This run uses the IHP SG13G2 PDK with a modified .lib file. The gates' delay, capacitance and power values were changed, so the results differ from those of the original IHP SG13G2. The other PDK files (.lef, .gds, wire RC) are unchanged.

## src/rtl/ahb_arb_pkg.sv

```systemverilog
// Shared types and default parameters for the AHB bus arbiter.
// Imported by the arbiter top and its round-robin picker.
package ahb_arb_pkg;

    typedef enum logic [1:0] {
        TR_IDLE   = 2'b00,
        TR_BUSY   = 2'b01,
        TR_NONSEQ = 2'b10,
        TR_SEQ    = 2'b11
    } htrans_t;

    typedef enum logic [1:0] {
        ST_IDLE,
        ST_OWNED,
        ST_LOCKED
    } arb_state_t;

    localparam int DEF_NUM_MASTERS    = 4;
    localparam int DEF_DEFAULT_MASTER = 0;
    localparam int DEF_MAX_HOLD       = 16;

endpackage

```

## src/rtl/ahb_rr_picker.sv

```systemverilog
// Combinational round-robin picker: first requester at or after (last + 1),
// wrapping so that the last owner itself is considered last.
module ahb_rr_picker
    import ahb_arb_pkg::*;
#(
    parameter int NUM_MASTERS = DEF_NUM_MASTERS,
    parameter int IW          = (NUM_MASTERS > 1) ? $clog2(NUM_MASTERS) : 1
) (
    input  logic [NUM_MASTERS-1:0] i_req,
    input  logic [IW-1:0]          i_last,
    output logic [IW-1:0]          o_winner,
    output logic                   o_valid
);

    always_comb begin
        logic [IW-1:0] v_idx;
        v_idx    = '0;
        o_winner = '0;
        o_valid  = 1'b0;
        // Scan farthest-first so the nearest requester overwrites the result.
        for (int k = NUM_MASTERS; k >= 1; k--) begin
            v_idx = IW'((int'(i_last) + k) % NUM_MASTERS);
            if (i_req[v_idx]) begin
                o_winner = v_idx;
                o_valid  = 1'b1;
            end
        end
    end

endmodule

```

## src/rtl/ahb_bus_arbiter.sv

```systemverilog
// AHB bus arbiter: round-robin grant with default-master parking, hold-count
// forced re-arbitration and locked-transfer ownership.
module ahb_bus_arbiter
    import ahb_arb_pkg::*;
#(
    parameter int NUM_MASTERS    = DEF_NUM_MASTERS,
    parameter int DEFAULT_MASTER = DEF_DEFAULT_MASTER,
    parameter int MAX_HOLD       = DEF_MAX_HOLD,
    localparam int IW            = (NUM_MASTERS > 1) ? $clog2(NUM_MASTERS) : 1
) (
    input  logic                   HCLK,
    input  logic                   HRESET,
    input  logic [NUM_MASTERS-1:0] HBUSREQ,
    input  logic [NUM_MASTERS-1:0] HLOCK,
    input  logic [1:0]             HTRANS,
    input  logic                   HREADY,
    output logic [NUM_MASTERS-1:0] HGRANT,
    output logic [IW-1:0]          HMASTER,
    output logic                   HMASTLOCK
);

    localparam int            HW       = $clog2(MAX_HOLD + 1);
    localparam logic [IW-1:0] DEF_IDX  = IW'(DEFAULT_MASTER);
    localparam logic [HW-1:0] HOLD_MAX = HW'(MAX_HOLD);

    arb_state_t             r_state;
    logic [NUM_MASTERS-1:0] r_grant;
    logic [IW-1:0]          r_gidx;
    logic [IW-1:0]          r_last;
    logic [HW-1:0]          r_hold;
    logic [IW-1:0]          r_master;
    logic                   r_mastlock;

    arb_state_t             w_state_nxt;
    logic [NUM_MASTERS-1:0] w_grant_nxt;
    logic [IW-1:0]          w_gidx_nxt;
    logic [IW-1:0]          w_last_nxt;
    logic [HW-1:0]          w_hold_nxt;
    logic [IW-1:0]          w_win;
    logic                   w_win_vld;
    logic                   w_own_req;
    logic                   w_own_lock;
    logic                   w_beat;
    logic                   w_arb;
    logic                   w_clr;
    htrans_t                w_trans;

    ahb_rr_picker #(
        .NUM_MASTERS (NUM_MASTERS),
        .IW          (IW)
    ) u_picker (
        .i_req    (HBUSREQ),
        .i_last   (r_last),
        .o_winner (w_win),
        .o_valid  (w_win_vld)
    );

    assign w_trans    = htrans_t'(HTRANS);
    assign w_own_req  = HBUSREQ[r_gidx];
    assign w_own_lock = HLOCK[r_gidx];
    assign w_beat     = HREADY && (w_trans == TR_NONSEQ || w_trans == TR_SEQ);
    // Never break a burst in the middle of a SEQ beat, never re-arbitrate while locked.
    assign w_arb      = HREADY && (r_state != ST_LOCKED) &&
                        (!w_own_req || (r_hold == HOLD_MAX && w_trans != TR_SEQ) ||
                         r_state == ST_IDLE);

    always_comb begin
        w_state_nxt = r_state;
        w_gidx_nxt  = r_gidx;
        w_last_nxt  = r_last;
        w_clr       = 1'b0;
        if (w_arb) begin
            if (w_win_vld) begin
                w_gidx_nxt = w_win;
                w_last_nxt = w_win;
                if (r_state == ST_IDLE) begin
                    w_state_nxt = ST_OWNED;
                    w_clr       = 1'b1;
                end else if (w_win == r_gidx && w_own_lock) begin
                    w_state_nxt = ST_LOCKED;
                end
            end else begin
                w_gidx_nxt  = DEF_IDX;
                w_state_nxt = ST_IDLE;
                w_clr       = 1'b1;
            end
        end else if (HREADY) begin
            case (r_state)
                ST_OWNED:  if (w_own_req && w_own_lock) w_state_nxt = ST_LOCKED;
                ST_LOCKED: if (!w_own_lock) w_state_nxt = ST_OWNED;
                default:   w_state_nxt = r_state;
            endcase
        end
    end

    always_comb begin
        w_grant_nxt             = '0;
        w_grant_nxt[w_gidx_nxt] = 1'b1;
        w_hold_nxt              = r_hold;
        if (w_clr || (w_gidx_nxt != r_gidx)) begin
            w_hold_nxt = '0;
        end else if (w_beat && r_hold != HOLD_MAX) begin
            w_hold_nxt = r_hold + 1'b1;
        end
    end

    always_ff @(posedge HCLK) begin
        if (HRESET) begin
            r_state                 <= ST_IDLE;
            r_grant                 <= '0;
            r_grant[DEFAULT_MASTER] <= 1'b1;
            r_gidx                  <= DEF_IDX;
            r_last                  <= DEF_IDX;
            r_hold                  <= '0;
            r_master                <= DEF_IDX;
            r_mastlock              <= 1'b0;
        end else begin
            r_state <= w_state_nxt;
            r_grant <= w_grant_nxt;
            r_gidx  <= w_gidx_nxt;
            r_last  <= w_last_nxt;
            r_hold  <= w_hold_nxt;
            // Address-phase owner follows the grant one ready beat later.
            if (HREADY) begin
                r_master   <= r_gidx;
                r_mastlock <= HLOCK[r_gidx];
            end
        end
    end

    assign HGRANT    = r_grant;
    assign HMASTER   = r_master;
    assign HMASTLOCK = r_mastlock;

endmodule
```

## config.mk

```make
export PLATFORM = ihp-sg13g2
export DESIGN_NAME = ahb_bus_arbiter
export DESIGN_NICKNAME = d
export VERILOG_FILES = /design/src/rtl/ahb_arb_pkg.sv /design/src/rtl/ahb_rr_picker.sv /design/src/rtl/ahb_bus_arbiter.sv
export SDC_FILE = /design/constraint.sdc
export NUM_CORES = 1
export LEC_CHECK = 0
export BUFFER_PORTS_ARGS = -buffer_cell sg13g2_buf_2
export CORE_UTILIZATION = 39
export CTS_CLUSTER_DIAMETER = 150
export DETAILED_ROUTE_END_ITERATION = 6
export GPL_TIMING_DRIVEN = 0
export HOLD_SLACK_MARGIN = 0.03
export LIB_FILES = /design/modified/sg13g2_stdcell_typ_1p20V_25C.lib
export PLACE_DENSITY = 0.65
export REMOVE_ABC_BUFFERS = 1
export SLEW_MARGIN = 20
export SYNTH_ARGS = -nofsm -noshare
export SYNTH_HDL_FRONTEND = slang
export SYNTH_SLANG_ARGS = --single-unit
export TNS_END_PERCENT = 100
```

## constraint.sdc

```tcl
create_clock -name HCLK -period 4.1 [get_ports HCLK]
set_input_delay 1.23 -clock HCLK [delete_from_list [all_inputs] [get_ports HCLK]]
set_output_delay 1.23 -clock HCLK [all_outputs]
set_load 0.05 [all_outputs]
```

## ihp-sg13g2_excerpts/config.mk

```make
# Some lines of ihp-sg13g2/config.mk
# The design's config.mk overrides what is set with ?=.
export DONT_USE_CELLS += \
sg13g2_lgcp_1 \
sg13g2_sighold \
sg13g2_slgcp_1 \
sg13g2_dfrbp_2
export CORE_MARGIN ?= 17.5
export PLACE_DENSITY ?= 0.65
export MIN_ROUTING_LAYER    ?= Metal2
export MAX_ROUTING_LAYER    ?= Metal5
```

## ihp-sg13g2_excerpts/tech.lef

```lef
# Some lines of ihp-sg13g2/lef/sg13g2_tech.lef
LAYER Metal1
  TYPE ROUTING ;
  DIRECTION HORIZONTAL ;
  PITCH 0.42 ;
  WIDTH 0.16 ;
END Metal1
LAYER Metal2
  TYPE ROUTING ;
  DIRECTION VERTICAL ;
  PITCH 0.48 ;
  WIDTH 0.20 ;
END Metal2
LAYER Metal3
  TYPE ROUTING ;
  DIRECTION HORIZONTAL ;
  PITCH 0.42 ;
  WIDTH 0.20 ;
END Metal3
LAYER Metal4
  TYPE ROUTING ;
  DIRECTION VERTICAL ;
  PITCH 0.48 ;
  WIDTH 0.20 ;
END Metal4
LAYER Metal5
  TYPE ROUTING ;
  DIRECTION HORIZONTAL ;
  PITCH 0.42 ;
  WIDTH 0.20 ;
END Metal5
# Some lines of ihp-sg13g2/lef/sg13g2_stdcell.lef
SITE CoreSite
  CLASS CORE ;
  SIZE 0.48 BY 3.78 ;
END CoreSite
```

## ihp-sg13g2_excerpts/setRC.tcl

```tcl
# Some lines of ihp-sg13g2/setRC.tcl
# Resistance in kohm and capacitance in pF, per um of wire. Final timing uses extracted values instead.
set_layer_rc -layer Metal2 -resistance 2.53519E-03 -capacitance 1.69121E-04
set_layer_rc -layer Metal3 -resistance 1.54329E-03 -capacitance 1.82832E-04
set_layer_rc -layer Metal4 -resistance 6.31424E-04 -capacitance 1.66454E-04
set_layer_rc -layer Metal5 -resistance 6.84051E-04 -capacitance 8.57431E-05
set_wire_rc -signal -resistance 2.07259E-03 -capacitance 1.73072E-04
set_wire_rc -clock -resistance 2.48603E-03 -capacitance 1.44812E-04
```

## ihp-sg13g2_excerpts/modified/cells.lib

```liberty
/* Modified .lib (not the original IHP SG13G2 values) */
/* Excerpt of the modified library that the flow read. It holds, for a selection of cell families,
   the type with the most instances after synthesis. Some cells of the worst setup path after layout
   are included. Delay tables are given for some arcs of that path, cut to the rows and columns near
   its slews and loads. Of an arc's conditions, only those that set its delay on the path are kept.
   Further tables are examples, with their first few index points only. Other cells, attributes and
   tables are omitted. */
/* /design/modified/sg13g2_stdcell_typ_1p20V_25C.lib (modified) */
library (sg13g2_stdcell_typ_1p20V_25C) {
  delay_model : table_lookup;
  capacitive_load_unit (1,pf);
  leakage_power_unit : "1pW";
  time_unit : "1ns";
  voltage_unit : "1V";
  nom_voltage : 1.2;
  power_lut_template (POWER_7x7ds1) {
    variable_1 : input_transition_time;
    variable_2 : total_output_net_capacitance;
  }
  lu_table_template (TIMING_DELAY_7x7ds1) {
    variable_1 : input_net_transition;
    variable_2 : total_output_net_capacitance;
  }
  power_lut_template (passive_POWER_7x1ds1) {
    variable_1 : input_transition_time;
  }
  cell (sg13g2_a21oi_1) {
    area : 9.072;
    cell_leakage_power : 103.029;
    pin (Y) {
      direction : "output";
      function : "!((A1*A2)+B1)";
      timing () {
        related_pin : "A1";
        timing_sense : negative_unate;
        timing_type : combinational;
        cell_rise (TIMING_DELAY_7x7ds1) {
          index_1 ("0.0186, 0.0966, 0.174");
          index_2 ("0.001, 0.0234");
          values ( \
            "0.0431574, 0.164407", \
            "0.066836, 0.194269", \
            "0.0797977, 0.219376" \
          );
        }
      }
      internal_power () {
        related_pin : "B1";
        rise_power (POWER_7x7ds1) {
          index_1 ("0.0186, 0.0966, 0.174");
          index_2 ("0.001, 0.0234, 0.039");
          values ( \
            "0.00187406, 0.00224798, 0.00221348", \
            "0.00182439, 0.00204001, 0.00208015", \
            "0.00195308, 0.00197604, 0.00202576" \
          );
        }
      }
    }
    pin (A1) {
      direction : "input";
      capacitance : 0.00409893;
    }
    pin (A2) {
      direction : "input";
      capacitance : 0.00414731;
    }
    pin (B1) {
      direction : "input";
      capacitance : 0.00391447;
    }
  }
  cell (sg13g2_and2_1) {
    area : 9.072;
    cell_leakage_power : 152.747;
    pin (X) {
      direction : "output";
      function : "(A*B)";
      timing () {
        related_pin : "A";
        timing_sense : positive_unate;
        timing_type : combinational;
        cell_rise (TIMING_DELAY_7x7ds1) {
          index_1 ("0.0186, 0.0966, 0.174");
          index_2 ("0.001, 0.0234");
          values ( \
            "0.078894, 0.160748", \
            "0.1172, 0.200212", \
            "0.142337, 0.226332" \
          );
        }
      }
    }
    pin (A) {
      direction : "input";
      capacitance : 0.00249171;
    }
    pin (B) {
      direction : "input";
      capacitance : 0.0024854;
    }
  }
  cell (sg13g2_buf_2) {
    area : 9.072;
    pin (X) {
      direction : "output";
      function : "A";
      timing () {
        related_pin : "A";
        timing_sense : positive_unate;
        timing_type : combinational;
        cell_rise (TIMING_DELAY_7x7ds1) {
          index_1 ("0.0186, 0.0966");
          index_2 ("0.001, 0.0468");
          values ( \
            "0.0555076, 0.12494", \
            "0.0925733, 0.163076" \
          );
        }
      }
    }
    pin (A) {
      direction : "input";
      capacitance : 0.00340504;
    }
  }
  cell (sg13g2_buf_4) {
    area : 14.5152;
    cell_leakage_power : 330.607;
    pin (X) {
      direction : "output";
      function : "A";
    }
    pin (A) {
      direction : "input";
      capacitance : 0.00481279;
    }
  }
  cell (sg13g2_dfrbpq_1) {
    area : 48.9888;
    cell_leakage_power : 464.57;
    pin (Q) {
      direction : "output";
      function : "IQ";
      timing () {
        related_pin : "CLK";
        timing_sense : non_unate;
        timing_type : rising_edge;
        cell_rise (TIMING_DELAY_7x7ds1) {
          index_1 ("0.0186, 0.0966, 0.174");
          index_2 ("0.001, 0.0234, 0.039");
          values ( \
            "0.184448, 0.261436, 0.312549", \
            "0.228782, 0.306448, 0.357698", \
            "0.259071, 0.336595, 0.387832" \
          );
        }
      }
    }
    pin (CLK) {
      direction : "input";
      capacitance : 0.00246502;
      internal_power () {
        rise_power (passive_POWER_7x1ds1) {
          index_1 ("0.0186, 0.0966");
          values ( \
            "0.00850604, 0.00820859" \
          );
        }
      }
    }
    pin (D) {
      direction : "input";
      capacitance : 0.00126346;
    }
    pin (RESET_B) {
      direction : "input";
      capacitance : 0.00452713;
    }
    ff (IQ,IQN) {
      clear : "RESET_B'";
      clocked_on : "CLK";
      next_state : "D";
    }
  }
  cell (sg13g2_inv_1) {
    area : 5.4432;
    cell_leakage_power : 88.2045;
    pin (Y) {
      direction : "output";
      function : "!(A)";
      timing () {
        related_pin : "A";
        timing_sense : negative_unate;
        timing_type : combinational;
        cell_rise (TIMING_DELAY_7x7ds1) {
          index_1 ("0.0186, 0.0966");
          index_2 ("0.001, 0.0234");
          values ( \
            "0.0178913, 0.0738603", \
            "0.0346551, 0.11082" \
          );
        }
      }
    }
    pin (A) {
      direction : "input";
      capacitance : 0.0026954;
    }
  }
  cell (sg13g2_mux2_2) {
    area : 19.9584;
    cell_leakage_power : 293.827;
    pin (X) {
      direction : "output";
      function : "(!S*A0)+(S*A1)";
      timing () {
        related_pin : "A0";
        timing_sense : positive_unate;
        timing_type : combinational;
        cell_rise (TIMING_DELAY_7x7ds1) {
          index_1 ("0.0186, 0.0966");
          index_2 ("0.001, 0.0468, 0.078");
          values ( \
            "0.110714, 0.206347, 0.260728", \
            "0.157057, 0.253241, 0.307532" \
          );
        }
      }
    }
    pin (A0) {
      direction : "input";
      capacitance : 0.00329878;
    }
    pin (A1) {
      direction : "input";
      capacitance : 0.00342157;
    }
    pin (S) {
      direction : "input";
      capacitance : 0.00600019;
    }
  }
  cell (sg13g2_nand2_1) {
    area : 7.2576;
    cell_leakage_power : 66.6214;
    pin (Y) {
      direction : "output";
      function : "!(A*B)";
    }
    pin (A) {
      direction : "input";
      capacitance : 0.00259734;
    }
    pin (B) {
      direction : "input";
      capacitance : 0.00268031;
    }
  }
  cell (sg13g2_nand2b_1) {
    area : 9.072;
    pin (Y) {
      direction : "output";
      function : "!(!A_N*B)";
      timing () {
        related_pin : "A_N";
        timing_sense : positive_unate;
        timing_type : combinational;
        cell_fall (TIMING_DELAY_7x7ds1) {
          index_1 ("0.0966, 0.174, 0.3294");
          index_2 ("0.001, 0.0234");
          values ( \
            "0.130904, 0.264252", \
            "0.158479, 0.292237", \
            "0.196858, 0.332126" \
          );
        }
      }
    }
    pin (A_N) {
      direction : "input";
      capacitance : 0.00201796;
    }
    pin (B) {
      direction : "input";
      capacitance : 0.00272283;
    }
  }
  cell (sg13g2_nor2_1) {
    area : 7.2576;
    cell_leakage_power : 104.484;
    pin (Y) {
      direction : "output";
      function : "!(A+B)";
    }
    pin (A) {
      direction : "input";
      capacitance : 0.0026758;
    }
    pin (B) {
      direction : "input";
      capacitance : 0.00256877;
    }
  }
  cell (sg13g2_nor2b_1) {
    area : 9.072;
    pin (Y) {
      direction : "output";
      function : "!(A+!B_N)";
      timing () {
        related_pin : "B_N";
        timing_sense : positive_unate;
        timing_type : combinational;
        cell_rise (TIMING_DELAY_7x7ds1) {
          index_1 ("0.0966, 0.174");
          index_2 ("0.001, 0.0234");
          values ( \
            "0.146546, 0.329409", \
            "0.176515, 0.359629" \
          );
        }
      }
    }
    pin (A) {
      direction : "input";
      capacitance : 0.00257266;
    }
    pin (B_N) {
      direction : "input";
      capacitance : 0.00199402;
    }
  }
  cell (sg13g2_nor2b_2) {
    area : 12.7008;
    pin (Y) {
      direction : "output";
      function : "!(A+!B_N)";
      timing () {
        related_pin : "B_N";
        timing_sense : positive_unate;
        timing_type : combinational;
        cell_rise (TIMING_DELAY_7x7ds1) {
          index_1 ("0.174, 0.3294");
          index_2 ("0.001, 0.0468");
          values ( \
            "0.197144, 0.386651", \
            "0.248665, 0.440395" \
          );
        }
      }
    }
    pin (A) {
      direction : "input";
      capacitance : 0.00499105;
    }
    pin (B_N) {
      direction : "input";
      capacitance : 0.00235881;
    }
  }
  cell (sg13g2_o21ai_1) {
    area : 9.072;
    cell_leakage_power : 205.157;
    pin (Y) {
      direction : "output";
      function : "!((A1+A2)*B1)";
      timing () {
        related_pin : "B1";
        timing_sense : negative_unate;
        timing_type : combinational;
        when : "(!A1 * A2)";
        cell_rise (TIMING_DELAY_7x7ds1) {
          index_1 ("0.0966, 0.174, 0.3294");
          index_2 ("0.001, 0.0234");
          values ( \
            "0.0719885, 0.212049", \
            "0.0900177, 0.264168", \
            "0.11557, 0.347869" \
          );
        }
      }
      internal_power () {
        related_pin : "B1";
        rise_power (POWER_7x7ds1) {
          index_1 ("0.0186, 0.0966, 0.174");
          index_2 ("0.001, 0.0234, 0.039");
          values ( \
            "0.00103568, 0.00134975, 0.00134509", \
            "0.000941892, 0.00120541, 0.00122924", \
            "0.00103257, 0.00111695, 0.00120034" \
          );
        }
      }
    }
    pin (A1) {
      direction : "input";
      capacitance : 0.00374242;
    }
    pin (A2) {
      direction : "input";
      capacitance : 0.00370807;
    }
    pin (B1) {
      direction : "input";
      capacitance : 0.00356269;
    }
  }
  cell (sg13g2_or2_1) {
    area : 9.072;
    cell_leakage_power : 175.789;
    pin (X) {
      direction : "output";
      function : "(A+B)";
      timing () {
        related_pin : "A";
        timing_sense : positive_unate;
        timing_type : combinational;
        cell_rise (TIMING_DELAY_7x7ds1) {
          index_1 ("0.0186, 0.0966, 0.174");
          index_2 ("0.001, 0.0234, 0.039");
          values ( \
            "0.0789134, 0.171277, 0.232084", \
            "0.130943, 0.224039, 0.28492", \
            "0.164496, 0.25881, 0.319633" \
          );
        }
      }
    }
    pin (A) {
      direction : "input";
      capacitance : 0.00306125;
    }
    pin (B) {
      direction : "input";
      capacitance : 0.00284843;
    }
  }
  cell (sg13g2_tiehi) {
    area : 7.2576;
    cell_leakage_power : 102.196;
    pin (L_HI) {
      direction : "output";
      function : "1";
    }
  }
  cell (sg13g2_xnor2_1) {
    area : 14.5152;
    cell_leakage_power : 276.569;
    pin (Y) {
      direction : "output";
      function : "!(A^B)";
      timing () {
        related_pin : "A";
        timing_sense : non_unate;
        timing_type : combinational;
        cell_rise (TIMING_DELAY_7x7ds1) {
          index_1 ("0.0186, 0.0966");
          index_2 ("0.001, 0.0234");
          values ( \
            "0.0652753, 0.223698", \
            "0.0983254, 0.2623" \
          );
        }
      }
    }
    pin (A) {
      direction : "input";
      capacitance : 0.00618397;
    }
    pin (B) {
      direction : "input";
      capacitance : 0.00559714;
    }
  }
}
```

The following results are with the modified .lib, not the original.
# The excerpt's cells in the synthesized netlist
# synth_cell_usage
cell	count	total_area_um2
dfrbpq_1	18	881.8
a21oi_1	11	99.8
nor2_1	11	79.8
nor2b_1	10	90.7
o21ai_1	9	81.6
nand2_1	8	58.1
nand2b_1	7	63.5
inv_1	6	32.7
or2_1	5	45.4
xnor2_1	4	58.1
and2_1	3	27.2
mux2_2	2	39.9
buf_4	1	14.5
nor2b_2	1	12.7
tiehi	1	7.3
types not in the excerpt (17)	28	366.4
total	125	1959.5

# Worst setup path after layout, arc by arc
# With extracted wires. A load is pins plus wire; the timer also models wire resistance, so a delay can differ from the table's value at that load.
# layout_path_start
path_kind	in2reg
port_arrival_ns	1.2300
# layout_arcs
cell	arc	edges	wire_delay_in_ns	input_transition_ns	load_cap_pF	arc_delay_ns
buf_2	A->X	rise->rise	0.0000	0.0001	0.0045	0.0520
buf_1	A->X	rise->rise	0.0000	0.0203	0.0281	0.1274
buf_1	A->X	rise->rise	0.0007	0.1190	0.0324	0.1785
nor2b_1	B_N->Y	rise->rise	0.0005	0.1366	0.0061	0.2036
o21ai_1	B1->Y	rise->fall	0.0001	0.1176	0.0237	0.2521
nand2b_1	A_N->Y	fall->fall	0.0004	0.2325	0.0097	0.2249
o21ai_1	B1->Y	fall->rise	0.0001	0.1028	0.0083	0.1197
nor2b_2	B_N->Y	rise->rise	0.0001	0.1791	0.0130	0.2482
nor2b_1	B_N->Y	rise->rise	0.0001	0.1163	0.0024	0.1652
# layout_capture
arrival_time_ns	2.8037
t_required_ns	4.1295
setup_slack_ns	1.3258

The following results are with the modified .lib, not the original.
==> run summary <==
Metal4 routed WL - 135 µm
Std cell rows - 18
Detailed Route WL - 3500 µm
Residual DRC count - 0
Initial Utilization - 40.8%
Crit path max fanout - 8
CP startpoint kind - input port
Power per cell area - 171 nW/µm²
Diodes inserted - 0
# resized after CTS - 0
Outcome - finished, final reports clean
Unrepaired setup endpoints after global routing - no
Most frequent cells in the layout - buf_2 (19), dfrbpq_1 (18), tiehi (18), nor2_1 (11), a21oi_1 (11)
Clk Latency, worst-skew pair - 0.19 ns
DR vias/cell - 5.54
Synth area leader - dfrbpq_1
PortBufs - 19
Most common cell after layout, fill and taps aside - buf_2
Via count - 936
TritonCTS clock tree - done
Clock tree sinks - 18
Tapcell Cnt - 0
WP data required - 4.13 ns
Wirelength per Cell - 20.7 µm
WP data arrival - 2.80 ns
First-pass GRT wire length - 5780 µm
Area after DPL - 2260 µm²
Comb pwr share - 27.7%
Clock Path Buffers - 2
Crit path time final - 2.77 ns
Worst slew pin tran - 0.376 ns
Final nets - 182
LEAKAGE - 265 nW
F_max - 0.360 GHz
WL Metal2 - 2050 µm
Worst hold path class - reg -> reg
Layout cell share with drive strength beyond 1 - 18.3%
CORE AREA - 4800 µm²
Largest net degree at the start of global routing - 9
CP Capture Type - flip-flop
Largest cells by area after synthesis - dfrbpq_1 (45%), a21oi_1 (5.1%), nor2b_1 (4.6%), o21ai_1 (4.2%), nor2_1 (4.1%)
Clock transition at the registers of the reported paths - 0.04 ns
Worst R2R Path Depth - 7
First-pass detailed-route iteration total - 6
RD Place Congestion - 0.470
H-tree Lvls - 2
Setup violators final - 0
Syn Inst Count - 125
Max Cap Violations - 0
CTS root buf - buf_4
Psw - 127 µW
Die Span Y - 106 µm
Synth Area per Inst - 15.7 µm²
Setup Buffers After CTS - 0
Final number of hold-violating endpoints - 0
Worst vdd ir - 1.97 mV
Area of the mapped netlist - 1960 µm²
Yosys warns - 1
Hpwl dp - 2840 µm
#FFs+latches synth - 18
Post-synth cell types - 32
Total global-route track usage - 4.81%
Drt initial violations - 95
CTS Hold Bufs - 0
Area grow syn2layout - 19.4%
Die Area - 11200 µm²
Design Area, Final - 2340 µm²
Initial antenna violation count - 0
Max-fanout violation count - 0
Post-Route Setup TNS - 0 ns
Int Power - 272 µW
Worst Hold End - HMASTER[0]$_SDFFE_PP0P_
Wire length on Metal3 - 1310 µm
Min-delay src - HMASTER[0]$_SDFFE_PP0P_
Clock power share - 17.1%
# IOs - 20
Worst hold slack - 0.369 ns
Chip width - 106 µm
Post-synth top area share - 45.0%
GRT Residual Overflow - 0
Vias in the first global route - 930
Worst Skew - 0.00505 ns
R2R Path Start - r_gidx[0]$_SDFF_PP0_
Final antenna-violating net count - 0
Worst reg2reg setup slack - 2.12 ns
Slew margin rel. - 85.0%
CTS buffer count - 5
FILL cells - 296
Seq pwr share - 55.2%
R2r endpoint - HGRANT[1]$_SDFF_PP0_
Tcrit/Tclk final - 67.7%
Final Max Tran Viols - 0
Post-synthesis sequential area ratio - 45.0%
Sw Share - 31.8%
Hold path cells - 2
Critical path type - in -> reg
[area by class of cell]
| cell class | count | area, µm² | area share, % |
|---|---|---|---|
| multi-input combinational | 98 | 1020 | 43.4 |
| sequential | 18 | 882 | 37.7 |
| timing repair buffer | 22 | 194 | 8.30 |
| tie | 18 | 131 | 5.59 |
| clock buffer | 5 | 72.6 | 3.10 |
| inverter | 6 | 32.7 | 1.40 |
| clock inverter | 2 | 10.9 | 0.465 |
[critical path, stage by stage]
cell and delay, ns:
buf_2 0.05, buf_1 0.13, buf_1 0.18, nor2b_1 0.20, o21ai_1 0.25, nand2b_1 0.22
o21ai_1 0.12, nor2b_2 0.25, nor2b_1 0.17
[synth_stat cells]
cell type,number
dfrbpq_1,18
a21oi_1,11
nor2_1,11
nor2b_1,10
o21ai_1,9
nand2_1,8
nand2b_1,7
inv_1,6
or2_1,5
a21o_1,4
xnor2_1,4
and2_1,3
nand3_1,3
nor3_1,3
a22oi_1,2
and3_1,2
mux2_2,2
nand3b_1,2
or4_1,2
and4_1,1
buf_1,1
buf_4,1
mux4_1,1
nand2b_2,1
nor2_2,1
nor2b_2,1
nor4_1,1
nor4_2,1
or3_1,1
or3_2,1
tiehi,1
xor2_1,1
[power by group through the flow]
stage | registers, mW | clock network, mW | logic, mW
5_1_grt | 0.222 | 0.0798 | 0.124
3_3_place_gp | 0.223 | 0 | 0.106
4_1_cts | 0.221 | 0.0713 | 0.111
2_1_floorplan | 0.234 | 0 | 0.0704
6_report | 0.221 | 0.0683 | 0.111
3_5_place_dp | 0.223 | 0 | 0.110
[cell families (layout without fill, tap and decap cells)]
family                 Yosys count  in the layout  synth area share, %
AO/OA/AOI/OAI                   26             26                 13.0
multiplexers                     3              3                 3.98
flip-flops                      18             18                 45.0
XOR/XNOR                         5              5                 3.70
other                            1             18                0.370
buffers and inverters            8             35                 2.78
AND/OR/NAND/NOR                 64             64                 31.2
[layer usage]
metal | part of all wire [%] | global-route usage, % | vias up
Metal1 | - | - | 513
Metal2 | 59 | 13.1 | 391
Metal3 | 37 | 6.92 | 32
Metal4 | 3.9 | 0 | 0
Metal5 | 0 | 0 | -
[flip-flops by register name, indices dropped and copies added, names as in the netlist]
name / flops
r_gidx: 2
r_last: 2
HMASTER: 2
r_hold: 5
HMASTLOCK: 1
HGRANT: 4
r_state: 2
[stage by stage]
step	power [mW]	setup slack, ns	cells	utilization, %
5_1_grt	0.426	1.13	169	48.7
6_report	0.400	1.33	169	48.7
4_1_cts	0.403	1.32	169	48.7
3_5_place_dp	0.333	1.13	162	47.0
3_3_place_gp	0.328	1.28	159	46.5
2_1_floorplan	0.304	1.60	140	-
[worst max path at each step]
stage | start | cells past startpoint | slack [ns] | end
CTS | HREADY | 9 | 1.32 | HGRANT[1]$_SDFF_PP0_
finish | HREADY | 9 | 1.33 | HGRANT[1]$_SDFF_PP0_
global placement | HBUSREQ[3] | 8 | 1.28 | HGRANT[1]$_SDFF_PP0_
global route | HREADY | 9 | 1.13 | HGRANT[2]$_SDFF_PP0_
floorplan | HBUSREQ[3] | 7 | 1.60 | r_state[1]$_SDFFE_PP0P_
detailed placement | HREADY | 9 | 1.13 | HGRANT[1]$_SDFF_PP0_
No activity file was read; power rests on OpenSTA's default activity.
